$ cat config.mk
export PLATFORM = ihp-sg13g2
export DESIGN_NAME = seq_lock_ctrl
export DESIGN_NICKNAME = d
export VERILOG_FILES = /design/src/rtl/seq_lock_ctrl.sv
export SDC_FILE = /design/constraint.sdc
export NUM_CORES = 1
export LEC_CHECK = 0
export BUFFER_PORTS_ARGS = -buffer_cell sg13g2_buf_2
export CORE_MARGIN = 20
export CORE_UTILIZATION = 50
export CTS_BUF_LIST = sg13g2_buf_2 sg13g2_buf_4 sg13g2_buf_8
export DETAILED_ROUTE_END_ITERATION = 7
export HOLD_SLACK_MARGIN = 0.03
export PLACE_DENSITY = 0.8
export SYNTH_ARGS = -nofsm -noshare
export SYNTH_HDL_FRONTEND = slang
export SYNTH_SLANG_ARGS = --single-unit
$ cat constraint.sdc
create_clock -name iCLK -period 3 [get_ports iCLK]
set_input_delay 0.75 -clock iCLK [delete_from_list [all_inputs] [get_ports iCLK]]
set_output_delay 0.75 -clock iCLK [all_outputs]
set_load 0.005 [all_outputs]
$ cat src/rtl/seq_lock_ctrl.sv
// rtl/seq_lock_ctrl.sv - keypad sequence lock with tick-enabled FSM and timed lockout
// All state advances only on divider ticks; reset clears everything regardless of tick.
module seq_lock_ctrl #(
   parameter int unsigned CLK_HZ        = 2,
   parameter int unsigned TICK_HZ       = 1,
   parameter int unsigned N_KEYS        = 4,
   parameter int unsigned CODE_LEN      = 5,
   parameter logic [63:0] CODE          = 64'h104,
   parameter int unsigned MAX_FAILS     = 3,
   parameter int unsigned LOCKOUT_TICKS = 8
) (
   input  logic                                iCLK,
   input  logic                                inRESET,
   input  logic [N_KEYS-1:0]                   iKEY,
   input  logic                                iLOCK,
   output logic                                oTICK,
   output logic                                oUNLOCK,
   output logic                                oGREEN,
   output logic                                oRED,
   output logic [1:0]                          oSTATE,
   output logic [$clog2(CODE_LEN+1)-1:0]       oPOS,
   output logic [$clog2(MAX_FAILS+1)-1:0]      oFAILS
);

   localparam int unsigned DIV = CLK_HZ / TICK_HZ;
   localparam int unsigned DW  = (DIV > 1) ? $clog2(DIV) : 1;
   localparam int unsigned KW  = (N_KEYS > 1) ? $clog2(N_KEYS) : 1;
   localparam int unsigned PW  = $clog2(CODE_LEN + 1);
   localparam int unsigned FW  = $clog2(MAX_FAILS + 1);
   localparam int unsigned CW  = $clog2(LOCKOUT_TICKS + 1);
   localparam logic [CODE_LEN*KW-1:0] CODE_P = CODE[CODE_LEN*KW-1:0];

   typedef enum logic [1:0] {
      ST_ENTRY   = 2'b00,
      ST_OPEN    = 2'b01,
      ST_LOCKOUT = 2'b10
   } state_t;

   state_t              state_q, state_d;
   logic [DW-1:0]       div_q, div_d;
   logic                tick_q, tick_d;
   logic [PW-1:0]       pos_q, pos_d;
   logic [FW-1:0]       fails_q, fails_d;
   logic [CW-1:0]       cnt_q, cnt_d;
   logic [N_KEYS-1:0]   prev_q, prev_d;
   logic                green_q, green_d;

   logic                tick;
   logic                press;
   logic                multi;
   logic [KW-1:0]       sym;
   logic [FW-1:0]       fails_inc;

   function automatic logic [KW-1:0] code_at(input logic [PW-1:0] p);
      return CODE_P[p*KW +: KW];
   endfunction

   always_ff @(posedge iCLK) begin
      if (!inRESET) begin
         state_q <= ST_ENTRY;
         div_q   <= '0;
         tick_q  <= 1'b0;
         pos_q   <= '0;
         fails_q <= '0;
         cnt_q   <= '0;
         prev_q  <= '0;
         green_q <= 1'b0;
      end else begin
         state_q <= state_d;
         div_q   <= div_d;
         tick_q  <= tick_d;
         pos_q   <= pos_d;
         fails_q <= fails_d;
         cnt_q   <= cnt_d;
         prev_q  <= prev_d;
         green_q <= green_d;
      end
   end

   always_comb begin
      tick   = (div_q == DW'(DIV - 1));
      div_d  = tick ? '0 : div_q + DW'(1);
      tick_d = tick;
   end

   // Multi-key presses never match; sym is only meaningful when exactly one key is down.
   always_comb begin
      sym = '0;
      for (int i = 0; i < N_KEYS; i++) begin
         if (iKEY[i]) sym = KW'(i);
      end
      multi     = (iKEY & (iKEY - N_KEYS'(1))) != '0;
      press     = (iKEY != '0) && (prev_q == '0);
      fails_inc = (fails_q == FW'(MAX_FAILS)) ? fails_q : fails_q + FW'(1);
   end

   always_comb begin
      state_d = state_q;
      pos_d   = pos_q;
      fails_d = fails_q;
      cnt_d   = cnt_q;
      prev_d  = prev_q;
      green_d = green_q;
      if (tick) begin
         prev_d  = iKEY;
         green_d = 1'b0;
         unique case (state_q)
            ST_ENTRY: begin
               if (iLOCK) begin
                  pos_d = '0;
               end else if (press) begin
                  if (!multi && sym == code_at(pos_q)) begin
                     green_d = 1'b1;
                     if (pos_q == PW'(CODE_LEN - 1)) begin
                        state_d = ST_OPEN;
                        pos_d   = '0;
                        fails_d = '0;
                     end else begin
                        pos_d = pos_q + PW'(1);
                     end
                  end else begin
                     fails_d = fails_inc;
                     pos_d   = (!multi && sym == code_at(PW'(0))) ? PW'(1) : '0;
                     if (fails_inc == FW'(MAX_FAILS)) begin
                        state_d = ST_LOCKOUT;
                        cnt_d   = CW'(LOCKOUT_TICKS);
                        pos_d   = '0;
                     end
                  end
               end
            end
            ST_OPEN: begin
               if (iLOCK) state_d = ST_ENTRY;
            end
            ST_LOCKOUT: begin
               if (cnt_q <= CW'(1)) begin
                  state_d = ST_ENTRY;
                  fails_d = '0;
                  cnt_d   = '0;
               end else begin
                  cnt_d = cnt_q - CW'(1);
               end
            end
            default: state_d = ST_ENTRY;
         endcase
      end
   end

   always_comb begin
      oTICK   = tick_q;
      oSTATE  = state_q;
      oUNLOCK = (state_q == ST_OPEN);
      oRED    = (state_q == ST_LOCKOUT);
      oGREEN  = green_q;
      oPOS    = pos_q;
      oFAILS  = fails_q;
   end

endmodule

# == Yosys cells after proc, flatten, opt, wreduce, memory -nomap -nowiden ==
# Cells that the tools add are included.
# word_totals
regBits,18
latchBits,0
mem_bits_rw,0
rom_bits,0
inputBits,7
output_inout_bits,11
word_cells,80
memories,0
# classes
addsub,5
n_mul,0
n_div,0
n_lt_le_gt_ge,1
n_eq_ne,14
shifts,1
n_mux,33
bitwise,2
n_reduce_logical,16
# op_table
op,n
2-bit two-way mux,14
4-bit two-way mux,5
3-bit two-way mux,4
6-bit AND reduction,2
2-bit inequality test (second input constant),5
10-bit by 5-bit indexed part select with 2-bit output (first input constant),1
4-bit one-hot mux with 2 select lines,1
4-bit nonzero test,2
4-bit by 1-bit subtractor with 4-bit output (second input constant),2
1-bit two-way mux,7
7-bit AND reduction,1
2-bit equality test (second input constant),3
3-bit inequality test (second input constant),2
2-bit one-hot mux with 3 select lines,1
4-bit bitwise AND,1
4-bit by 1-bit less-or-equal comparator with 1-bit output (second input constant),1
2-bit logical NOT,2
4-bit logical NOT,1
2-bit one-hot mux with 2 select lines,1
2-bit nonzero test,2
3-bit by 1-bit adder with 3-bit output (second input constant),1
3-bit equality test (second input constant),1
1-bit logical AND,3
3-bit AND reduction,1
8 further kinds,8

# == Logic depth before layout (Yosys ltp) ==
# Gate-level depths: netlist of the first run.
# depth
ltp_word,10
ltp_mapped,7
mapped_depth_nobuf,6

# == Least setup slack after synthesis of the first run ==
# Ideal clock, no wire load.
# synth_timing
path_kind,input port to flip-flop
startpoint,input iKEY[3]
endpoint,register (tool-made name)
setup_ns,0.117
arrival_time_ns,1.440
required_ns,2.883
setup_slack_ns,1.443
path_stages,5
path_buffers,0
cell_sequence,nor4_1 o21ai_1 and2_1 a221oi_1 a21o_1
# synth_rtl
item,line_no,rtl
from (decl),14,"input logic [N_KEYS-1:0] iKEY,"

==> metrics.yaml, run 1 <==
clkLatencyLatePin_ns: 0.18
regArea_um2: 931
min_from: "prev_q[3]$_SDFFE_PN0P_"
n_antenna_cell: 0
wl_per_cell_um: 20.5
synth-compound-area-share: 0.182
criticalPathCategory: "in2reg"
required_ns: 3.07
grt_max_degree: 9
reg2regPathDepth: 6
vias: 993
max_cap_violations: 0
setup_viol: 0
cp_num_buf_inv: 1
yosys_most_used_dff: "dfrbpq_1"
fill_cells: 180
status: "completed"
cp_slowest_cell: "nor4_1"
synthTopCellsByArea: "dfrbpq_1, a21oi_1, nor4_1"
ctsHoldBuffers: 0
synth.cell_area_um2: 1930
finalHoldViolCount: 0
synth-simple-area-share: 0.291
slew_viol_final: 0
endpoint_kind: "register"
powerDensity_nw_per_um2: 208
clock-sinks: 19
synth.top_cell.area_share: 0.482
ios: 18
die_h_um: 102
synth-seq-cells: 19
rsz0062_at_grt: "no"
ant_nets: 0
crit_fanout: 4
clockRootBuffer: "buf_2"
initial_core_util: 0.550
firstDrtPassIters: 4
cts_tree: "built"
r2r_start: "oSTATE[1]$_SDFFE_PN0P_"
setup_tns_ns: 0
clk_pin_slew_ns: 0.06
syn_area_per_cell_um2: 15.1
dieArea_um2: 10400
post-cts-setup-buffers: 0
synth_comb_area_leader: "simple AND/OR/NAND/NOR gates"
vias_per_cell: 5.88
cp_data_arrival_time_ns: 1.72
cts_max_level: 2
final_layout_size_suffix_gt1_frac: 0.136
synthDistinctLibCells: 24
synth_xor_area_frac: 0.00752
cpLargestDelayFamily: "compound AO/OA/AOI/OAI gates"
numCtsBuffers: 5
crit_path_start_kind: "primary input"
grt-ovfl-total: 0
cpPeakStageDelay_ns: 0.33
grt_pass1_vias: 943
path_cells: "buf_2 -> nor4_1 -> o21ai_1 -> and2_1 -> a221oi_1 -> a21o_1"
drc: 0
syn_inst: 128
dp_hpwl_um: 2840
core_area_um2: 3510
die_w_um: 102
antenna_found_initial: 0
multi_input_area_um2: 929
fin_worst_skew_ns: 0.0103
whs_path_depth: 2
well_tap_count: 0
cts.path.max_buffers: 2
nets: 177
ir_drop_mv: 1.07
gp_congestion: 0.492
fmax_mhz: 609
fin_crit_ns: 1.64
synth_top_area_cell: "dfrbpq_1"
synth_warnings: 1
timing.final.crit_share: 0.548
p_total_mw: 0.471
groute.usage.overall: 0.0471
cts_resized: 0
wirelength_um: 3470
portBuffers: 17
syn_to_final_growth_pct: 17.3
worstMarginPinSlew_ns: 0.356
ys_seq_area_frac: 0.482
p_leak_nw: 87.4
drt_iter0_drc: 79
maxSlewHeadroom: 0.858
grt_pass1_wl_um: 5540
synth.area.mux_share: 0
drv_fanout: 0
hold_end: "prev_q[3]$_SDFFE_PN0P_"
row_count: 15
hold_class: "reg2reg"
rrSetupSlack_ns: 1.74
power by group:
part	internal, mW	total, mW	switching, mW
Clock	0.0342	0.0865	0.0523
Sequential	0.347	0.349	0.00236
Combinational	0.0147	0.0356	0.0209
Total	0.396	0.471	0.0755
cell type report:
| type | count | share of cell area |
|---|---|---|
| inverter | 6 | 0.0144 |
| timing repair buffer | 21 | 0.0809 |
| clock inverter | 1 | 0.00240 |
| multi-input combinational | 98 | 0.410 |
| tie | 19 | 0.0609 |
| sequential | 19 | 0.411 |
| clock buffer | 5 | 0.0200 |
per-layer routing:
| layer | vias to the layer above | wire [um] | GRT usage |
|---|---|---|---|
| Metal5 | - | 0 | 0 |
| Metal4 | 0 | 160 | 0 |
| Metal3 | 43 | 1410 | 0.0705 |
| Metal2 | 420 | 1890 | 0.125 |
| Metal1 | 530 | - | - |
cells in the mapped netlist (all sizes together), types with 4 or more instances:
cell type and count:
dfrbpq 19, a21oi 15, nor2 13, nand2 12, nand2b 10, nor4 9
o21ai 8, inv 6, a21o 5, nor2b 5, a221oi 4, buf 4
worst register-to-register path: stages, from the launching register on:
cell	delay (ns)
dfrbpq_1	0.19
buf_1	0.14
nor2_1	0.20
and2_1	0.16
nand4_1	0.14
a221oi_1	0.22
a21o_1	0.11
flip-flops by register name, summed over array words and instances (netlist names), named ones only:
signal	cells
cnt_q	4
oSTATE	2
oTICK	1
oPOS	3
prev_q	4
oFAILS	2
oGREEN	1
div_q	1
cell usage in the layout, fill, tap and decap left out, drive strengths merged:
master,count
xnor2,1
nor4,9
nand4,3
a221oi,4
nor2,13
nand2b,10
tiehi,19
and2,3
nor3,2
or4,1
nor2b,5
inv,7
a22oi,2
nand3b,1
o21ai,8
dfrbpq,19
or2,3
nand2,12
or3,1
buf,26
a21oi,15
a21o,5
through the flow:
stage,hold slack [ns],utilization,setup slack [ns],cells,area [um2]
CTS,0.318,0.645,1.36,169,2260
detailed placement,0.301,0.630,1.16,163,2210
global placement,0.294,0.630,1.20,163,2210
global route,0.335,0.645,1.24,169,2260
finish,0.314,0.645,1.36,169,2260
floorplan,0.279,-,1.44,146,2060
how the worst max path moves through the flow:
stage / start / endpoint / slack, ns / cells past startpoint
3_3_place_gp: iKEY[3] / register / 1.20 / 6
2_1_floorplan: iKEY[3] / register / 1.44 / 5
5_1_grt: iKEY[3] / register / 1.24 / 6
3_5_place_dp: iKEY[3] / register / 1.16 / 6
4_1_cts: iKEY[3] / register / 1.36 / 6
6_report: iKEY[3] / register / 1.36 / 6
logic make-up after synthesis:
logic type / after synthesis
other cells: 1
flops: 19
simple gates: 63
buf+inv: 10
compound gates: 34
xor+xnor: 1
No activity file was read; power rests on OpenSTA's default activity.
==> inputs of run 2 (changes only) <==
- clock period: 3 -> 1.72 ns (I/O delays scaled with it)
==> run 2 against run 1 <==
Net effect:
- first-iteration DRC count is 24% lower
- critical path depth is the same
- flip-flop and latch count stayed put
- cell count unchanged
- clock skew decreased by 0.0042 ns
- highest routed layer is now Metal5
==> metrics.yaml, run 2 (synthesis results as in run 1) <==
status: "completed"
die_h_um: 102
ios: 18
stdcell_count: 169
setup_tns_ns: 0
cp.depth: 6
cts_tree: "built"
n_antenna_cell: 0
final_layout_size_suffix_gt1_frac: 0.136
fin_crit_ns: 1.33
fmax_mhz: 751
p_leak_nw: 82.7
required_ns: 1.80
final_cell_mix: "buf_2, dfrbpq_1, tiehi"
ant_nets: 0
r2r_start: "oSTATE[1]$_SDFFE_PN0P_"
antenna_found_initial: 0
drc: 0
powerDensity_nw_per_um2: 365
groute.usage.overall: 0.0486
hold_class: "reg2reg"
whs_path_depth: 2
nets: 177
numCtsBuffers: 5
ctsHoldBuffers: 0
dieArea_um2: 10400
cp_slowest_cell: "nor4_1"
core_area_um2: 3510
dpl.cell_count: 163
cts.path.max_buffers: 2
rsz0062_at_grt: "no"
grt_pass1_wl_um: 5640
cpPeakStageDelay_ns: 0.32
drv_fanout: 0
placed_area_um2: 2210
reg2regPathDepth: 6
cp-startpoint: "iKEY[3]"
rrSetupSlack_ns: 0.43
clockRootBuffer: "buf_2"
clock-sinks: 19
well_tap_count: 0
cp_num_buf_inv: 1
slew_viol_final: 0
grt_max_degree: 9
die_w_um: 102
finalHoldViolCount: 0
clkLatencyLatePin_ns: 0.19
endpoint_kind: "register"
grt_pass1_vias: 980
cts_resized: 0
crit_path_start_kind: "primary input"
row_count: 15
post-cts-setup-buffers: 0
wl_per_cell_um: 21.1
fin_worst_skew_ns: 0.00616
criticalPathCategory: "in2reg"
vias: 1013
initial_core_util: 0.550
grt-ovfl-total: 0
cpLargestDelayFamily: "compound AO/OA/AOI/OAI gates"
cp_data_arrival_time_ns: 1.41
worstMarginPinSlew_ns: 0.342
portBuffers: 17
clk_pin_slew_ns: 0.06
ir_drop_mv: 2.91
setup_viol: 0
path_cells: "buf_2 -> nor4_1 -> o21ai_1 -> and2_1 -> a221oi_1 -> a21o_1"
design_area_um2: 2260
syn_to_final_growth_pct: 17.3
final_common_cell: "buf_2"
drt_iter0_drc: 60
wirelength_um: 3570
max_cap_violations: 0
dp_hpwl_um: 2800
gp_congestion: 0.492
p_total_mw: 0.827
cts_max_level: 2
firstDrtPassIters: 4
maxSlewHeadroom: 0.864
crit_fanout: 4
vias_per_cell: 5.99
timing.final.crit_share: 0.774
[run 2: tightest hold or removal path, delay by kind of cell, from the launching register on]
kind / cells / cell delay (ns)
AOI/OAI and AO/OA: 1 / 0.06
DFF: 1 / 0.19
and+or+nand+nor: 1 / 0.04
[run 2: area by class of cell]
cell class	count	area, um2
tie	19	138
sequential	19	931
timing repair buffer	21	183
clock inverter	1	5.44
fill	203	1250
inverter	6	32.7
multi-input combinational	98	929
clock buffer	5	45.4
[run 2: metrics by stage]
stage | hold slack, ns | utilization | setup WS, ns
after detailed placement | 0.302 | 0.630 | 0.214
final | 0.319 | 0.645 | 0.388
after CTS | 0.323 | 0.645 | 0.412
after global placement | 0.294 | 0.630 | 0.244
after floorplan | 0.279 | - | 0.483
after global routing | 0.334 | 0.645 | 0.324
[run 2: worst min-delay path by stage]
| stage | start | endpoint | slack [ns] |
|---|---|---|---|
| finish | prev_q[0]$_SDFFE_PN0P_ | prev_q[0]$_SDFFE_PN0P_ | 0.32 |
| global route | prev_q[0]$_SDFFE_PN0P_ | prev_q[0]$_SDFFE_PN0P_ | 0.33 |
| CTS | prev_q[0]$_SDFFE_PN0P_ | prev_q[0]$_SDFFE_PN0P_ | 0.32 |
| detailed placement | prev_q[2]$_SDFFE_PN0P_ | prev_q[2]$_SDFFE_PN0P_ | 0.30 |
| global placement | prev_q[1]$_SDFFE_PN0P_ | prev_q[1]$_SDFFE_PN0P_ | 0.29 |
| floorplan | prev_q[3]$_SDFFE_PN0P_ | prev_q[3]$_SDFFE_PN0P_ | 0.28 |
[run 2: power breakdown]
group / internal [mW] / switching, mW / total [mW]
sequential: 0.605 / 0.00444 / 0.610
clock: 0.0596 / 0.0951 / 0.155
combinational: 0.0256 / 0.0366 / 0.0623
total: 0.690 / 0.136 / 0.827
[run 2: metal layers]
| layer | vias to the layer above | wire [um] | global-route usage |
|---|---|---|---|
| Metal1 | 530 | - | - |
| Metal2 | 453 | 1940 | 0.128 |
| Metal3 | 28 | 1490 | 0.0715 |
| Metal4 | 2 | 129 | 0.00230 |
| Metal5 | - | 12 | 0 |
==> inputs of run 3 (changes only) <==
- PLACE_DENSITY: 0.8 -> 0.83
- clock period: 1.72 -> 1.09 ns (I/O delays scaled with it)
==> run 3 against run 2 <==
Net effect:
- the flow now finishes with violations (setup timing)
- cell count is 28% higher
- worst setup slack got worse by 0.52 ns
- die area is the same
- design area is 19% higher
- wire length grew 25%
- non-clock buffer count rose by 48
- worst hold slack worse by 0.061 ns
- flip-flop and latch count did not move
- sequential share of layout area is 6.5 points lower
==> metrics.yaml, run 3 (synthesis results as in run 1) <==
required_ns: 1.16
row_count: 15
timing.final.crit_share: 1.12
well_tap_count: 0
wl_metal2_um: 2450
powerDensity_nw_per_um2: 503
p_total_mw: 1.36
ant_nets: 0
worstMarginPinSlew_ns: 0.211
ir_drop_mv: 4.19
nets: 225
wl_metal4_um: 300
clk_pin_slew_ns: 0.07
criticalPathCategory: "reg2reg"
dpl.cell_count: 202
gp_congestion: 0.504
cp-startpoint: "prev_q[2]$_SDFFE_PN0P_"
syn_to_final_growth_pct: 39.8
violations: "setup timing"
fin_crit_ns: 1.22
setup_viol: 10
utilization: 0.768
grt_pass1_wl_um: 6990
endpoint_kind: "register"
final_layout_size_suffix_gt1_frac: 0.180
firstDrtPassIters: 4
worst_slack_ns: -0.132
clockRootBuffer: "buf_2"
slew_viol_final: 0
hold_class: "in2reg"
core_area_um2: 3510
cts_tree: "built"
crit_fanout: 4
antenna_found_initial: 0
drv_fanout: 0
rsz0062_at_grt: "yes"
drc: 0
finalHoldViolCount: 0
stdcell_count: 217
initial_core_util: 0.550
portBuffers: 17
groute.usage.overall: 0.0599
cts_max_level: 2
grt_pass1_vias: 1179
top_layer: "Metal5"
n_antenna_cell: 0
status: "finished with violations"
grt-ovfl-total: 0
r2r_start: "prev_q[2]$_SDFFE_PN0P_"
vias: 1245
clock-sinks: 19
ios: 18
die_w_um: 102
final_cell_mix: "buf_1, buf_2, tiehi"
vias_per_cell: 5.74
crit_path_start_kind: "register"
setup_tns_ns: -0.748
clkLatencyLatePin_ns: 0.20
numCtsBuffers: 5
max_cap_violations: 0
dp_hpwl_um: 3280
drt_iter0_drc: 88
grt_max_degree: 9
final_common_cell: "buf_1"
maxSlewHeadroom: 0.916
fmax_mhz: 818
cts.path.max_buffers: 2
dieArea_um2: 10400
wl_per_cell_um: 20.5
fin_worst_skew_ns: 0.0131
min_from: "iKEY[0]"
wl_metal3_um: 1700
wirelength_um: 4460
die_h_um: 102
cp_data_arrival_time_ns: 1.29
p_leak_nw: 65.2
==> run 3: cell count changes in the layout (fill, tap and decap cells not counted), sizes merged <==
cell  previous run  this run
buf             26        74
==> run 3: final cells by class <==
type	instances	area, um2
sequential	19	933
timing repair buffer	69	544
inverter	6	32.7
clock buffer	5	45.4
fill	155	813
multi-input combinational	98	1000
clock inverter	1	5.44
tie	19	138
==> run 3: critical path, cell delays in order (launching register included) <==
cell      delay, ns
dfrbpq_2       0.19
or4_1          0.23
buf_2          0.09
or2_2          0.15
a21o_1         0.11
a221oi_1       0.18
buf_1          0.11
nor2_1         0.03
==> run 3: through the flow <==
| step | worst slack, ns | hold slack [ns] | instance area (um2) |
|---|---|---|---|
| 2_1_floorplan | 0.00450 | 0.279 | 2060 |
| 3_3_place_gp | -0.153 | 0.326 | 2500 |
| 3_5_place_dp | -0.228 | 0.333 | 2500 |
| 4_1_cts | -0.119 | 0.250 | 2660 |
| 5_1_grt | -0.200 | 0.236 | 2700 |
| 6_report | -0.132 | 0.258 | 2700 |
==> run 3: path summary, 6_finish.rpt <==
| path | slack (ns) | cells past startpoint | endpoint |
|---|---|---|---|
| worst max-delay path | -0.13 | 7 | oPOS[1]$_SDFFE_PN0P_ |
| worst min-delay path | 0.26 | 3 | prev_q[0]$_SDFFE_PN0P_ |
| worst max register to register | -0.13 | 7 | oPOS[1]$_SDFFE_PN0P_ |
| worst min register to register | 0.34 | 2 | cnt_q[3]$_SDFFE_PN0P_ |
==> run 3: where the power goes <==
group          internal, mW  switching (mW)  total, mW
clock network        0.0940           0.150      0.244
logic                0.0701          0.0821      0.152
registers             0.955         0.00591      0.961
total                  1.12           0.238       1.36
==> run 3: layer usage <==
layer,vias to the layer above,track usage
Metal1,630,-
Metal2,557,0.168
Metal3,56,0.0800
Metal4,2,0.00368
Metal5,-,0
==> run 3: repair_timing <==
action / CTS / global route
gates resized for setup: 7 / 6
hold buffers: 0 / 0
pin swaps: 13 / 8
endpoints found under the setup margin: 12 / 14
setup buffers: 8 / 1
